`config.mk`:
```
export PLATFORM = asap7
export DESIGN_NAME = nand_reduce_fifo
export DESIGN_NICKNAME = d
export VERILOG_FILES = /design/src/rtl/nand_reduce_fifo.sv
export SDC_FILE = /design/constraint.sdc
export NUM_CORES = 1
export LEC_CHECK = 0
export BUFFER_PORTS_ARGS = -buffer_cell BUFx2_ASAP7_75t_R
export CAP_MARGIN = 20
export CORE_MARGIN = 2
export CORE_UTILIZATION = 54
export CORNER = TC
export CTS_CLUSTER_DIAMETER = 20
export DETAILED_ROUTE_END_ITERATION = 6
export PLACE_DENSITY = 0.82
export SLEW_MARGIN = 20
export SYNTH_ARGS = -nofsm -noshare
export SYNTH_HDL_FRONTEND = slang
export SYNTH_SLANG_ARGS = --single-unit
```
`constraint.sdc`:
```
# times in ps, capacitances in fF
create_clock -name clk -period 275 [get_ports clk]
set_clock_uncertainty 5 [all_clocks]
set_input_delay 13.75 -clock clk [delete_from_list [all_inputs] [get_ports clk]]
set_output_delay 13.75 -clock clk [all_outputs]
set_load 2 [all_outputs]
```
`src/rtl/nand_reduce_fifo.sv`:
```
// nand_reduce_fifo: registered multi-input bitwise reduction (NAND/AND/NOR/OR)
// with a per-operand mask. Results are buffered in a DEPTH-entry FIFO, with
// valid/ready handshakes on both sides.
//
// Ports:
//   clk        rising-edge clock
//   rst_n      asynchronous active-low reset
//   in_valid   operand transaction valid
//   in_ready   unit can accept a transaction this cycle
//   in_data    packed operands; operand i = in_data[i*WIDTH +: WIDTH]
//   in_mask    1 = operand participates, 0 = replaced by the mode identity
//   in_mode    0 NAND, 1 AND, 2 NOR, 3 OR
//   out_valid  FIFO head holds a result
//   out_ready  downstream accepts the head this cycle
//   out_data   FIFO head result (0 when empty)
//   out_count  current FIFO occupancy
module nand_reduce_fifo #(
  parameter int unsigned WIDTH  = 8,
  parameter int unsigned NUM_IN = 4,
  parameter int unsigned DEPTH  = 2
) (
  input  logic                      clk,
  input  logic                      rst_n,
  input  logic                      in_valid,
  output logic                      in_ready,
  input  logic [NUM_IN*WIDTH-1:0]   in_data,
  input  logic [NUM_IN-1:0]         in_mask,
  input  logic [1:0]                in_mode,
  output logic                      out_valid,
  input  logic                      out_ready,
  output logic [WIDTH-1:0]          out_data,
  output logic [$clog2(DEPTH+1)-1:0] out_count
);

  localparam int unsigned PtrW = (DEPTH > 1) ? $clog2(DEPTH) : 1;
  localparam int unsigned CntW = $clog2(DEPTH + 1);

  logic [WIDTH-1:0] mem_q [DEPTH];
  logic [PtrW-1:0]  wr_ptr_q, wr_ptr_d;
  logic [PtrW-1:0]  rd_ptr_q, rd_ptr_d;
  logic [CntW-1:0]  count_q, count_d;
  // Holds in_ready low until the first clock edge after reset release.
  logic             init_q;

  logic [WIDTH-1:0] acc_and, acc_or, result;
  logic             push, pop;

  // Masked operands are simply skipped, which equals substituting the identity.
  always_comb begin
    acc_and = '1;
    acc_or  = '0;
    for (int i = 0; i < int'(NUM_IN); i++) begin
      if (in_mask[i]) begin
        acc_and = acc_and & in_data[i*WIDTH +: WIDTH];
        acc_or  = acc_or  | in_data[i*WIDTH +: WIDTH];
      end
    end
    unique case (in_mode)
      2'd0:    result = ~acc_and;
      2'd1:    result = acc_and;
      2'd2:    result = ~acc_or;
      default: result = acc_or;
    endcase
  end

  assign in_ready  = init_q && (count_q < CntW'(DEPTH));
  assign out_valid = (count_q != '0);
  assign out_count = count_q;
  assign out_data  = out_valid ? mem_q[rd_ptr_q] : '0;

  assign push = in_valid && in_ready;
  assign pop  = out_valid && out_ready;

  always_comb begin
    wr_ptr_d = wr_ptr_q;
    rd_ptr_d = rd_ptr_q;
    count_d  = count_q;
    if (push) begin
      wr_ptr_d = (wr_ptr_q == PtrW'(DEPTH - 1)) ? '0 : wr_ptr_q + PtrW'(1);
    end
    if (pop) begin
      rd_ptr_d = (rd_ptr_q == PtrW'(DEPTH - 1)) ? '0 : rd_ptr_q + PtrW'(1);
    end
    case ({push, pop})
      2'b10:   count_d = count_q + CntW'(1);
      2'b01:   count_d = count_q - CntW'(1);
      default: count_d = count_q;
    endcase
  end

  always_ff @(posedge clk or negedge rst_n) begin
    if (!rst_n) begin
      wr_ptr_q <= '0;
      rd_ptr_q <= '0;
      count_q  <= '0;
      init_q   <= 1'b0;
    end else begin
      wr_ptr_q <= wr_ptr_d;
      rd_ptr_q <= rd_ptr_d;
      count_q  <= count_d;
      init_q   <= 1'b1;
    end
  end

  // Storage is not reset; out_data is gated by out_valid instead.
  always_ff @(posedge clk) begin
    if (push) begin
      mem_q[wr_ptr_q] <= result;
    end
  end

endmodule

```
# --- Word level (Yosys, flattened, before mapping) ---
# Memory sizes are Yosys's and may differ from the RTL's.
# Index checks and enable logic that the tools add are counted.
classes:
  n_reduce_logical: 6
  n_lt_le_gt_ge: 1
  bitwise_logic: 8
  n_eq_ne: 4
  add_sub_neg: 4
  muxes: 15
op_table:
  columns: ["cell", "count"]
  rows:
  - ["$mux 8", 9]
  - ["$and 8x8->8", 3]
  - ["$or 8x8->8", 3]
  - ["$pmux 8 s3", 1]
  - ["$not 8->8", 2]
  - ["$eq 2x1->1 const B", 2]
  - ["$eq 2x2->1 const B", 2]
  - ["$mux 1", 4]
  - ["$pmux 2 s2", 1]
  - ["$reduce_bool 2->1", 2]
  - ["$logic_and 1x1->1", 3]
  - ["$add 1x1->1 const B", 2]
  - ["$add 2x1->2 const B", 1]
  - ["$logic_not 2->1", 1]
  - ["$lt 2x2->1 const B", 1]
  - ["$sub 2x1->2 const B", 1]
word_totals:
  ramBits: 16
  word_cells: 43
  n_memories: 1
  ff_bits: 5
mem_list:
  columns: ["name", "depth", "word_bits", "rd", "rd_clocked_by_memory_dff", "wr", "line", "rtl"]
  rows:
  - ["mem_q", 2, 8, 1, 0, 1, "38", "logic [WIDTH-1:0] mem_q [DEPTH];"]

# --- Logic depth before layout (Yosys ltp) ---
# Gate-level depths: netlist (run 1).
logic_depth:
  depth_word: 9
  mapped_depth: 6
  depth_no_buf: 4

# --- Least setup slack after synthesis (run 1) ---
# No wires, ideal clock.
synth_path:
  kind: "flip-flop to flip-flop"
  startpoint: "register count_q[1], in the netlist out_count[1]"
  endpoint: "memory mem_q[1][0]"
  arrival_ps: 213.7
  synth_period_minus_slack_ps: 225.5
  required_time_ps: 263.2
  path_slack_ps: 49.5
  stages_incl_launch_ff: 7
  setup_time_ps: 6.8
  cell_sequence: "DFFASRHQNx1 > BUFx6f > INVx6 > OR4x1 > BUFx4f > OR2x6 > OA211x2"
synth_between:
  elab_chain_len: 5
synth_lines:
  columns: ["element", "line", "rtl"]
  rows:
  - ["start: declaration", "41", "logic [CntW-1:0] count_q, count_d;"]
  - ["start signal: assignment", "100", "count_q <= count_d;"]
  - ["$lt 2x2->1", "66", "assign in_ready = init_q && (count_q < CntW'(DEPTH));"]
  - ["$logic_and 1x1->1", "66", null]
  - ["$logic_and 1x1->1", "71", "assign push = in_valid && in_ready;"]
  - ["$mux 1", "107", "if (push) begin"]
  - ["$mux 1 (not written as such)", "108", "mem_q[wr_ptr_q] <= result;"]
  - ["end: declaration", "38", null]
# No other way between the ends.

# --- Worst setup path after layout (run 1) ---
layout_path:
  startpoint: "register count_q[1], in the netlist out_count[1]"
  endpoint: "output port out_data[6]"
layout_between:
  elab_chain_len: 2
layout_lines:
  columns: ["element", "line", "rtl"]
  rows:
  - ["$reduce_bool 2->1", "67", "assign out_valid = (count_q != '0);"]
  - ["$mux 8", "69", "assign out_data = out_valid ? mem_q[rd_ptr_q] : '0;"]
  - ["end: declaration", "31", "output logic [WIDTH-1:0] out_data,"]
# No other way between the ends.

==> flow_summary.toml, run 1 <==
[status]
status = "finished clean"

[worst_setup_path]
worstPathMaxFanout = 10
type_of_the_worst_setup_path = "flip-flop to output pin"
worst_setup_path_end_kind = "output pin"
critPathRequiredTime_ps = 256
worstPathArrival_ps = 241
crit_path_start = "out_count[1]"
start_of_the_worst_register_to_register_path = "out_count[1]"
r2r.worst_path.cells = 4
crit-reg2reg-capture = "mem_q[0][2]"
cp-start-kind = "flip-flop"
regToRegSetupSlack_ps = 24

[die]
design.die.area_um2 = 117
core_area_um2 = 43.7
design.portCount = 54
die_x_um = 10.8
initial_utilization_pct = 57.5
rows = 24
die_height_um = 10.8

[hold_path]
hp-start = "out_ready"
instance_count_along_the_most_critical_hold_path = 4
hp-class = "input port to flip-flop"
whs_endpoint = "out_count[1]"

[placement]
placedCellCount = 278
place.gp.congestion = 0.543
placed_cell_area_um2 = 29.9
port-buffer-count = 53
detailed_place_hpwl_um = 463

[pwr]
combPwrFrac_pct = 56.0
sw_frac_of_total_pct = 35.8
clock_power_share_pct = 7.3
fin_total_pwr_uw = 546
share_seq_of_total_power_pct = 36.7
p_switching_uw = 196
peak_ir_drop_on_the_vdd_network_mv = 3.14
cellInternalPower_uw = 350
areal_power_density_over_the_cells_mw_per_mm2 = 17800
leakagePower_nw = 21.7

[final_layout]
synthToLayoutAreaGrowth_pct = 22.1
diodes = 0
final_area_um2 = 30.7
finalNonFillerCells = 288
final_core_util_pct = 70.2
highest_count_cells_in_the_layout_ignoring_fill_and_taps = "BUFx2_ASAP7_75t_R (63), NAND2x1_ASAP7_75t_R (24), OA211x2_ASAP7_75t_R (24)"
final_common_cell = "BUFx2_ASAP7_75t_R"
final_net_count = 283
drive_gt1_share_pct = 57.9

[drt]
route.detailed.vias_per_inst = 6.60
ant_nets = 0
drtIter0Drc = 43
drt_pass1_iterations = 3
detail_route.drc_violations = 0
route.layer.m2.wl_um = 216
detailroute.wirelength.m4_um = 82
detailroute.via_count = 1900
wire_per_inst_um = 1.85
totalWireLength_um = 533
routed-wl-m3_um = 220

[timing]
final_report_hold_violation_count = 0
worst_slew_pin_slew_ps = 97.7
total_neg_setup_slack_ps = 0
max_freq_mhz = 3860
maxSlewHeadroom_pct = 69.5
final_report_max_slew_violation_count = 0
period_needed_ps = 259
grt_setup_unrepaired = "false"
report.final.setup_viol = 0
share_of_the_cycle_needed_by_the_critical_path_after_routing_pct = 94.3

[synthesis]
count_of_state_elements_after_synthesis = 21
synthDistinctLibCells = 24
proportion_of_synthesized_chip_area_in_sequential_cells_pct = 26.1
post_synth_instance_area_um2 = 25.2
yosysWarnings = 1
synth_top_area_cell = "DFFHQNx1_ASAP7_75t_R"
synth.top_cell.area_share_pct = 18.5
post_synth.cell_area_avg_um2 = 0.141
post_synth_main_area_contributors = "DFFHQNx1_ASAP7_75t_R (19%), AO211x2_ASAP7_75t_R (15%), OA211x2_ASAP7_75t_R (11%), NAND2x1_ASAP7_75t_R (8.7%), AO22x1_ASAP7_75t_R (8.3%)"
syn_inst = 178

[flow_run]
drv_cap = 0

[clock_network]
clk_root_buffer_cell = "BUFx2_ASAP7_75t_R"
cts-buffers-inserted = 3
cts.clk_slew.worst_paths_ps = 31
ctsHtreeMaxLevel = 1
clock_tree_from_tritoncts = "built"
cts.sinks = 21
clk-insertion-delay-late_ps = 46
cts_post_setup_buffers_inserted = 0
clockBufferDepth = 2

[grt]
number_of_global_route_vias_before_repair = 1747
global_route.overflow_total = 0
grt_first_pass_wirelength_um = 848
global_route.usage.total_pct = 5.51
maximum_number_of_pins_on_one_net_before_global_route_repair = 18
==> power by group through the flow <==
stage          Clock (mW)  Combinational, mW  Sequential [mW]
6_report           0.0400              0.306            0.200
5_1_grt            0.0422              0.321            0.203
4_1_cts            0.0403              0.308            0.199
3_5_place_dp            0              0.305            0.204
3_3_place_gp            0              0.303            0.204
2_1_floorplan           0              0.243            0.198
==> through the flow <==
| stage | hold WS, ps | setup slack, ps |
|---|---|---|
| finish | 3.72 | 15.6 |
| global route | 3.90 | 7.75 |
| CTS | 2.35 | 2.15 |
| detailed placement | 5.51 | 28.3 |
| global placement | 5.33 | 30.5 |
| floorplan | -12.4 | 49.5 |
==> final cells by class <==
type / instances / area [µm²]
multi-input cells: 129 / 16.8
fillers: 241 / 13.0
flip-flops and latches: 21 / 6.56
repair buffers: 61 / 4.48
well taps: 48 / 1.40
inverters: 19 / 0.904
clock buffers: 4 / 0.292
tie cells: 6 / 0.262
==> synth_stat cells <==
library cell             instances
DFFASRHQNx1_ASAP7_75t_R          5
OR3x1_ASAP7_75t_R                1
AND3x1_ASAP7_75t_R               1
AO211x2_ASAP7_75t_R             16
OR5x1_ASAP7_75t_R                2
DFFHQNx1_ASAP7_75t_R            16
BUFx4f_ASAP7_75t_R               2
NAND2x1_ASAP7_75t_R             25
AOI21x1_ASAP7_75t_R              8
OAI21x1_ASAP7_75t_R              1
INVx6_ASAP7_75t_R                1
BUFx6f_ASAP7_75t_R               3
AO22x1_ASAP7_75t_R              16
AO21x1_ASAP7_75t_R               1
OA211x2_ASAP7_75t_R             24
AND2x2_ASAP7_75t_R               2
OR2x6_ASAP7_75t_R                2
OA21x2_ASAP7_75t_R              16
TIEHIx1_ASAP7_75t_R              1
INVx1_ASAP7_75t_R               18
XNOR2x2_ASAP7_75t_R              4
OA222x2_ASAP7_75t_R              8
BUFx2_ASAP7_75t_R                3
OR4x1_ASAP7_75t_R                2
==> worst max path at each step <==
stage             endpoint  slack [ps]  cells after the start
2_1_floorplan  mem_q[1][0]          49                      6
3_3_place_gp   mem_q[1][1]          31                      4
3_5_place_dp   mem_q[0][6]          28                      4
4_1_cts        out_data[6]           2                      4
5_1_grt        out_data[6]           8                      4
6_report       out_data[6]          16                      4
==> flip-flops by register name, indices dropped and copies added (netlist names) <==
name	cells
out_count	2
rd_ptr_q	1
wr_ptr_q	1
init_q	1
mem_q	16
==> kinds of logic after synthesis <==
family / count (synthesis) / synth area share [%]
AO/OA/AOI/OAI: 90 / 50.9
buffers and inverters: 27 / 7.13
flip-flops: 21 / 26.1
AND/OR/NAND/NOR: 35 / 13.2
other: 1 / 0.174
XOR/XNOR: 4 / 2.55
==> critical path: stages, from the launching register on <==
cell	delay, ps
DFFASRHQNx1_ASAP7_75t_R	80
BUFx3_ASAP7_75t_R	33
NAND2x2_ASAP7_75t_R	17
OA211x2_ASAP7_75t_R	41
BUFx2_ASAP7_75t_R	23
==> what timing repair did <==
item	CTS	global route
resized for setup	0	1
setup endpoints to repair	0	8
hold buffers	6	0
hold endpoints to repair	6	0
==> layer usage <==
layer	up-vias	global-route usage (%)	part of all wire, %
M1	805	-	-
M2	966	12.0	41
M3	117	9.66	41
M4	12	3.59	15
M5	0	1.81	2.6
M6	0	0	0
M7	-	0	0
Note: power is estimated with default switching activity, not from simulation.
==> inputs of run 2 (changes only) <==
ABC_AREA = 1   (was not set)
CORE_UTILIZATION = 55   (was 54)
PLACE_DENSITY = 0.81   (was 0.82)
==> run 2 against run 1 <==
Worst setup slack got worse by 1.0 ps. Die area increased by 21%. Fmax decreased by 0.39%. Count of clock-buffer cells in the layout unchanged. Global-route usage increased by 0.13 points. First-iteration DRC count increased by 12%. Core utilization decreased by 4.5 points. Register-to-register slack improved by 34 ps. Critical path type unchanged. Critical endpoint is now out_data[1]. Largest cell class unchanged. Highest routed layer unchanged.
==> flow_summary.toml, run 2 <==
[worst_setup_path]
regToRegSetupSlack_ps = 58
critical_path.top_delay_family = "flip-flops"
critical_path.cell_chain = "AND2x2 > INVx2 > OA21x2 > OA21x2 > BUFx2"
critPathMostFrequentCell = "OA21x2_ASAP7_75t_R"
r2r.worst_path.cells = 6
cp_slowest_stage_delay_ps = 75
critPathSlowestCell = "DFFASRHQNx1_ASAP7_75t_R"
worst_setup_path_end_kind = "output pin"
worstPathMaxFanout = 10
critPathRequiredTime_ps = 256
worstPathArrival_ps = 242
crit-reg2reg-capture = "mem_q[1][7]"
start_of_the_worst_register_to_register_path = "out_count[1]"
cp-start-kind = "flip-flop"
critPathBufInv = 2
type_of_the_worst_setup_path = "flip-flop to output pin"

[grt]
global_route.usage.m3_pct = 11.2
m4_usage_pct = 1.41
grt_first_pass_wirelength_um = 1060
global_route.overflow_total = 0
number_of_global_route_vias_before_repair = 2310
maximum_number_of_pins_on_one_net_before_global_route_repair = 17
grt_most_used_layer = "M2"
m2_usage_pct = 12.2
global_route.usage.total_pct = 5.64

[drt]
totalWireLength_um = 651
detailroute.via_count = 2474
drt_pass1_iterations = 3
ant_nets = 0
drtIter0Drc = 48
wire_per_inst_um = 1.58
route.detailed.vias_per_inst = 6.02
detail_route.drc_violations = 0

[die]
initial_utilization_pct = 57.9
die_x_um = 11.9
rows = 28
design.die.area_um2 = 141
core_area_um2 = 59.2
die_height_um = 11.9
design.portCount = 54

[synthesis]
synth_top_cells_by_count = "INVx1_ASAP7_75t_R (54), NOR2x1_ASAP7_75t_R (38), OAI21x1_ASAP7_75t_R (33), AOI21x1_ASAP7_75t_R (29), NAND2x1_ASAP7_75t_R (27)"
proportion_of_synthesized_chip_area_in_sequential_cells_pct = 19.2
synth.most_common_cell = "INVx1_ASAP7_75t_R"
synth.top_cell.area_share_pct = 13.6
syn_inst = 298
post_synth_instance_area_um2 = 34.2
post_synth_main_area_contributors = "DFFHQNx1_ASAP7_75t_R (14%), OAI21x1_ASAP7_75t_R (11%), AOI21x1_ASAP7_75t_R (9.9%), NOR2x1_ASAP7_75t_R (9.7%), INVx1_ASAP7_75t_R (6.9%)"
synthDistinctLibCells = 30
post_synth.cell_area_avg_um2 = 0.115
yosysWarnings = 1
synth_top_area_cell = "DFFHQNx1_ASAP7_75t_R"
postSynth.topFlopCell = "DFFHQNx1_ASAP7_75t_R"
count_of_state_elements_after_synthesis = 21
synthArstFlopShare_pct = 23.8

[clock_network]
clockBufferDepth = 2
cts.sinks = 21
ctsHtreeMaxLevel = 1
clk_root_buffer_cell = "BUFx2_ASAP7_75t_R"
cts-buffers-inserted = 3
cts.clk_slew.worst_paths_ps = 35
clk-insertion-delay-late_ps = 47
clock_tree_from_tritoncts = "built"

[timing]
period_needed_ps = 260
worst_slew_pin_slew_ps = 75.3
tightest_hold_margin_ps = 11.9
max_freq_mhz = 3840
report.final.setup_viol = 0
final_report_hold_violation_count = 0
fin_ws_ps = 14.6
grt_setup_unrepaired = "false"
share_of_the_cycle_needed_by_the_critical_path_after_routing_pct = 94.7
total_neg_setup_slack_ps = 0
final_report_max_slew_violation_count = 0
maxSlewHeadroom_pct = 76.5

[final_layout]
final_area_um2 = 38.9
finalNonFillerCells = 411
final_net_count = 398
registers.top_by_ff_count = "mem_q"
final_common_cell = "BUFx2_ASAP7_75t_R"
largest_reg_flops = 16
synthToLayoutAreaGrowth_pct = 13.5
diodes = 0
highest_count_cells_in_the_layout_ignoring_fill_and_taps = "BUFx2_ASAP7_75t_R (62), INVx1_ASAP7_75t_R (53), NOR2x1_ASAP7_75t_R (38)"
drive_gt1_share_pct = 31.3

[status]
status = "finished clean"

[placement]
pre_cts_slack_ps = 44.8
port-buffer-count = 53
place.gp.congestion = 0.544
placed_cell_area_um2 = 38.0
detailed_place_hpwl_um = 548
placedCellCount = 401

[pwr]
peak_ir_drop_on_the_vdd_network_mv = 4.13
areal_power_density_over_the_cells_mw_per_mm2 = 15800
leakagePower_nw = 26.8

[flow_run]
drv_cap = 0

[hold_path]
hp-class = "input port to async pin"
[run 2: changes by cell type in the layout (fill, tap and decap cells not counted), sizes merged, moves of 21 or more]
cell / change
NOR2: +42
OAI21: +32
OA211: -24
AOI21: +21
INV: +47
[run 2: repair_timing]
item                                    CTS  global route
hold buffers                              6             0
endpoints found under the setup margin    0             8
endpoints found under the hold margin     6             0
setup buffers                             0             0
gates resized for setup                   0             1
[run 2: how the worst max path moves through the flow]
stage / startpoint / endpoint / slack [ps] / depth (start not counted)
3_5_place_dp: in_mask[0] / mem_q[0][4] / 45 / 9
5_1_grt: out_count[0] / out_data[1] / 7 / 5
4_1_cts: rd_ptr_q / out_data[1] / 8 / 3
2_1_floorplan: out_count[1] / mem_q[0][1] / 58 / 7
3_3_place_gp: in_mask[0] / mem_q[1][7] / 47 / 9
6_report: out_count[0] / out_data[1] / 15 / 5
[run 2: metrics by stage]
| step | total power [mW] | util, % |
|---|---|---|
| after floorplan | 0.499 | - |
| after global placement | 0.560 | 64.2 |
| after detailed placement | 0.565 | 64.2 |
| after CTS | 0.617 | 65.7 |
| after global routing | 0.637 | 65.7 |
| final | 0.614 | 65.7 |
[run 2: metal layers]
| layer | routed length, µm | part of all wire (%) |
|---|---|---|
| M2 | 244 | 37 |
| M3 | 306 | 47 |
| M4 | 58 | 8.9 |
| M5 | 42 | 6.5 |
| M6 | 0 | 0 |
| M7 | 0 | 0 |
[run 2: area by class of cell]
type,instances,area [µm²]
Clock buffer,4,0.423
Inverter,66,3.28
Tap cell,56,1.63
Timing Repair Buffer,64,4.91
Multi-Input combinational cell,194,21.8
Tie cell,6,0.262
Sequential cell,21,6.56
Fill cell,350,20.3
[run 2: kinds of logic after synthesis]
| group | count (synthesis) | share of synthesized area, % |
|---|---|---|
| flip-flops | 21 | 19.2 |
| AND/OR/NAND/NOR | 93 | 28.0 |
| other | 1 | 0.128 |
| AO/OA/AOI/OAI | 97 | 33.8 |
| buffers and inverters | 82 | 17.0 |
| XOR/XNOR | 4 | 1.87 |
[run 2: power breakdown]
| part | leakage, nW | switching (mW) | internal, mW |
|---|---|---|---|
| registers | 4.52 | 0.0212 | 0.165 |
| logic | 21.8 | 0.197 | 0.177 |
| clock network | 0.512 | 0.0272 | 0.0265 |
| total | 26.8 | 0.245 | 0.368 |
[run 2: tightest hold or removal path, stage by stage]
cell	delay (ps)
BUFx2_ASAP7_75t_R	13
BUFx2_ASAP7_75t_R	16
BUFx2_ASAP7_75t_R	16
BUFx2_ASAP7_75t_R	16
BUFx2_ASAP7_75t_R	23
==> inputs of run 3 (changes only) <==
CORE_MARGIN = not set   (was 2)
RECOVER_POWER = 50   (was not set)
==> run 3 against run 2 <==
Hold slack got worse by 0.87 ps. Critical endpoint is now out_data[4]. Final cell count rose by 0.24%. Via count rose by 1.9%. Count of clock-buffer cells in the layout did not move.
==> flow_summary.toml, run 3 (synthesis gave the netlist of run 2 again) <==
[status]
status = "finished clean"

[die]
design.die.area_um2 = 97.8
core_area_um2 = 59.2
die_height_um = 9.89
die_x_um = 9.89
initial_utilization_pct = 57.9
design.portCount = 54
rows = 28

[final_layout]
final_net_count = 399
diodes = 0
fillers = 339
registers.top_by_ff_count = "mem_q"
final_core_util_pct = 65.3
final_common_cell = "BUFx2_ASAP7_75t_R"
highest_count_cells_in_the_layout_ignoring_fill_and_taps = "BUFx2_ASAP7_75t_R (64), INVx1_ASAP7_75t_R (55), NOR2x1_ASAP7_75t_R (38)"
largest_reg_flops = 16
final_area_um2 = 38.7
synthToLayoutAreaGrowth_pct = 12.9
drive_gt1_share_pct = 30.9

[clock_network]
clock_tree_from_tritoncts = "built"
clockBufferDepth = 2
cts_post_setup_buffers_inserted = 0
cts.clk_slew.worst_paths_ps = 35
postCtsHoldBufs = 6
cts.sinks = 21
clk_root_buffer_cell = "BUFx2_ASAP7_75t_R"
cts-buffers-inserted = 3
clk-insertion-delay-late_ps = 47
ctsHtreeMaxLevel = 1
cts-resized-gates = 0

[worst_setup_path]
regToRegSetupSlack_ps = 16
critPathRequiredTime_ps = 256
worstPathArrival_ps = 242
crit_end = "out_data[4]"
worst_setup_path_end_kind = "output pin"
r2r.worst_path.cells = 6
start_of_the_worst_register_to_register_path = "out_count[1]"
worstPathMaxFanout = 10
crit_path_start = "out_count[0]"
cp-start-kind = "flip-flop"
type_of_the_worst_setup_path = "flip-flop to output pin"
crit-reg2reg-capture = "mem_q[0][7]"

[grt]
global_route.overflow_total = 0
number_of_global_route_vias_before_repair = 2536
grt_first_pass_wirelength_um = 1060
global_route.usage.total_pct = 8.10
maximum_number_of_pins_on_one_net_before_global_route_repair = 17

[timing]
final_report_hold_violation_count = 0
final_report_max_slew_violation_count = 0
worst_slew_pin_slew_ps = 96.6
grt_setup_unrepaired = "false"
max_freq_mhz = 3840
total_neg_setup_slack_ps = 0
share_of_the_cycle_needed_by_the_critical_path_after_routing_pct = 94.7
period_needed_ps = 260
report.final.setup_viol = 0
maxSlewHeadroom_pct = 69.8

[drt]
wire_per_inst_um = 1.49
detail_route.drc_violations = 0
route.detailed.vias_per_inst = 6.12
drtIter0Drc = 19
detailroute.via_count = 2521
route.layer.m2.wl_um = 230
totalWireLength_um = 614
routed-wl-m3_um = 299
detailroute.wirelength.m4_um = 51
drt_pass1_iterations = 2
ant_nets = 0

[placement]
place.gp.congestion = 0.548
detailed_place_hpwl_um = 497
port-buffer-count = 53
placed_cell_area_um2 = 38.0

[pwr]
leakagePower_nw = 26.2
fin_total_pwr_uw = 601
peak_ir_drop_on_the_vdd_network_mv = 3.81
areal_power_density_over_the_cells_mw_per_mm2 = 15500

[flow_run]
drv_cap = 0

[hold_path]
hp-class = "input port to async pin"
==> run 3: changes by cell type in the layout (fill, tap and decap cells not counted) <==
cell,delta
BUFx10_ASAP7_75t_R,-1
INVx2_ASAP7_75t_R,-1
INVx3_ASAP7_75t_R,-1
BUFx2_ASAP7_75t_R,+2
BUFx6f_ASAP7_75t_R,-2
INVx1_ASAP7_75t_R,+2
BUFx3_ASAP7_75t_R,+2
==> run 3: worst min path at each step <==
stage,cells after the start,startpoint,to,slack (ps)
finish,5,rst_n,out_count[1],11
detailed placement,1,rst_n,out_count[1],5
CTS,5,rst_n,init_q,8
floorplan,0,rst_n,init_q,-12
global route,3,in_valid,wr_ptr_q,9
global placement,1,rst_n,init_q,5
==> run 3: routing by layer <==
layer / GRT usage [%] / up-vias / share of wire (%)
M7: 0 / - / 0
M6: 0 / 0 / 0
M5: 3.32 / 0 / 5.0
M4: 2.07 / 29 / 8.3
M3: 16.8 / 120 / 49
M2: 17.1 / 1319 / 37
M1: - / 1053 / -
==> run 3: cell type report <==
type | instances | area [µm²] | share of cell area [%]
inverters | 66 | 3.24 | 8.37
repair buffers | 65 | 4.87 | 12.6
multi-input cells | 194 | 21.8 | 56.4
well taps | 56 | 1.63 | 4.22
clock buffers | 4 | 0.292 | 0.754
tie cells | 6 | 0.262 | 0.679
flip-flops and latches | 21 | 6.56 | 17.0
==> run 3: power by group <==
part	leakage (nW)	switching, mW	internal, mW
clock	0.273	0.0269	0.0149
sequential	4.52	0.0152	0.165
combinational	21.4	0.202	0.177
total	26.2	0.244	0.357
==> run 3: metrics by stage <==
step           std cells  hold slack, ps  worst slack [ps]
2_1_floorplan        303           -12.4              57.8
3_3_place_gp         402            5.07              46.3
3_5_place_dp         402            5.29              44.0
4_1_cts              412            8.45              14.1
5_1_grt              412            9.37              2.87
6_report             412            11.0              14.7
==> run 3: critical path: stages, from the launching register on <==
cell and delay, ps:
DFFASRHQNx1_ASAP7_75t_R 74, AND2x2_ASAP7_75t_R 30, INVx2_ASAP7_75t_R 20, OA21x2_ASAP7_75t_R 27, OA21x2_ASAP7_75t_R 21, BUFx2_ASAP7_75t_R 21
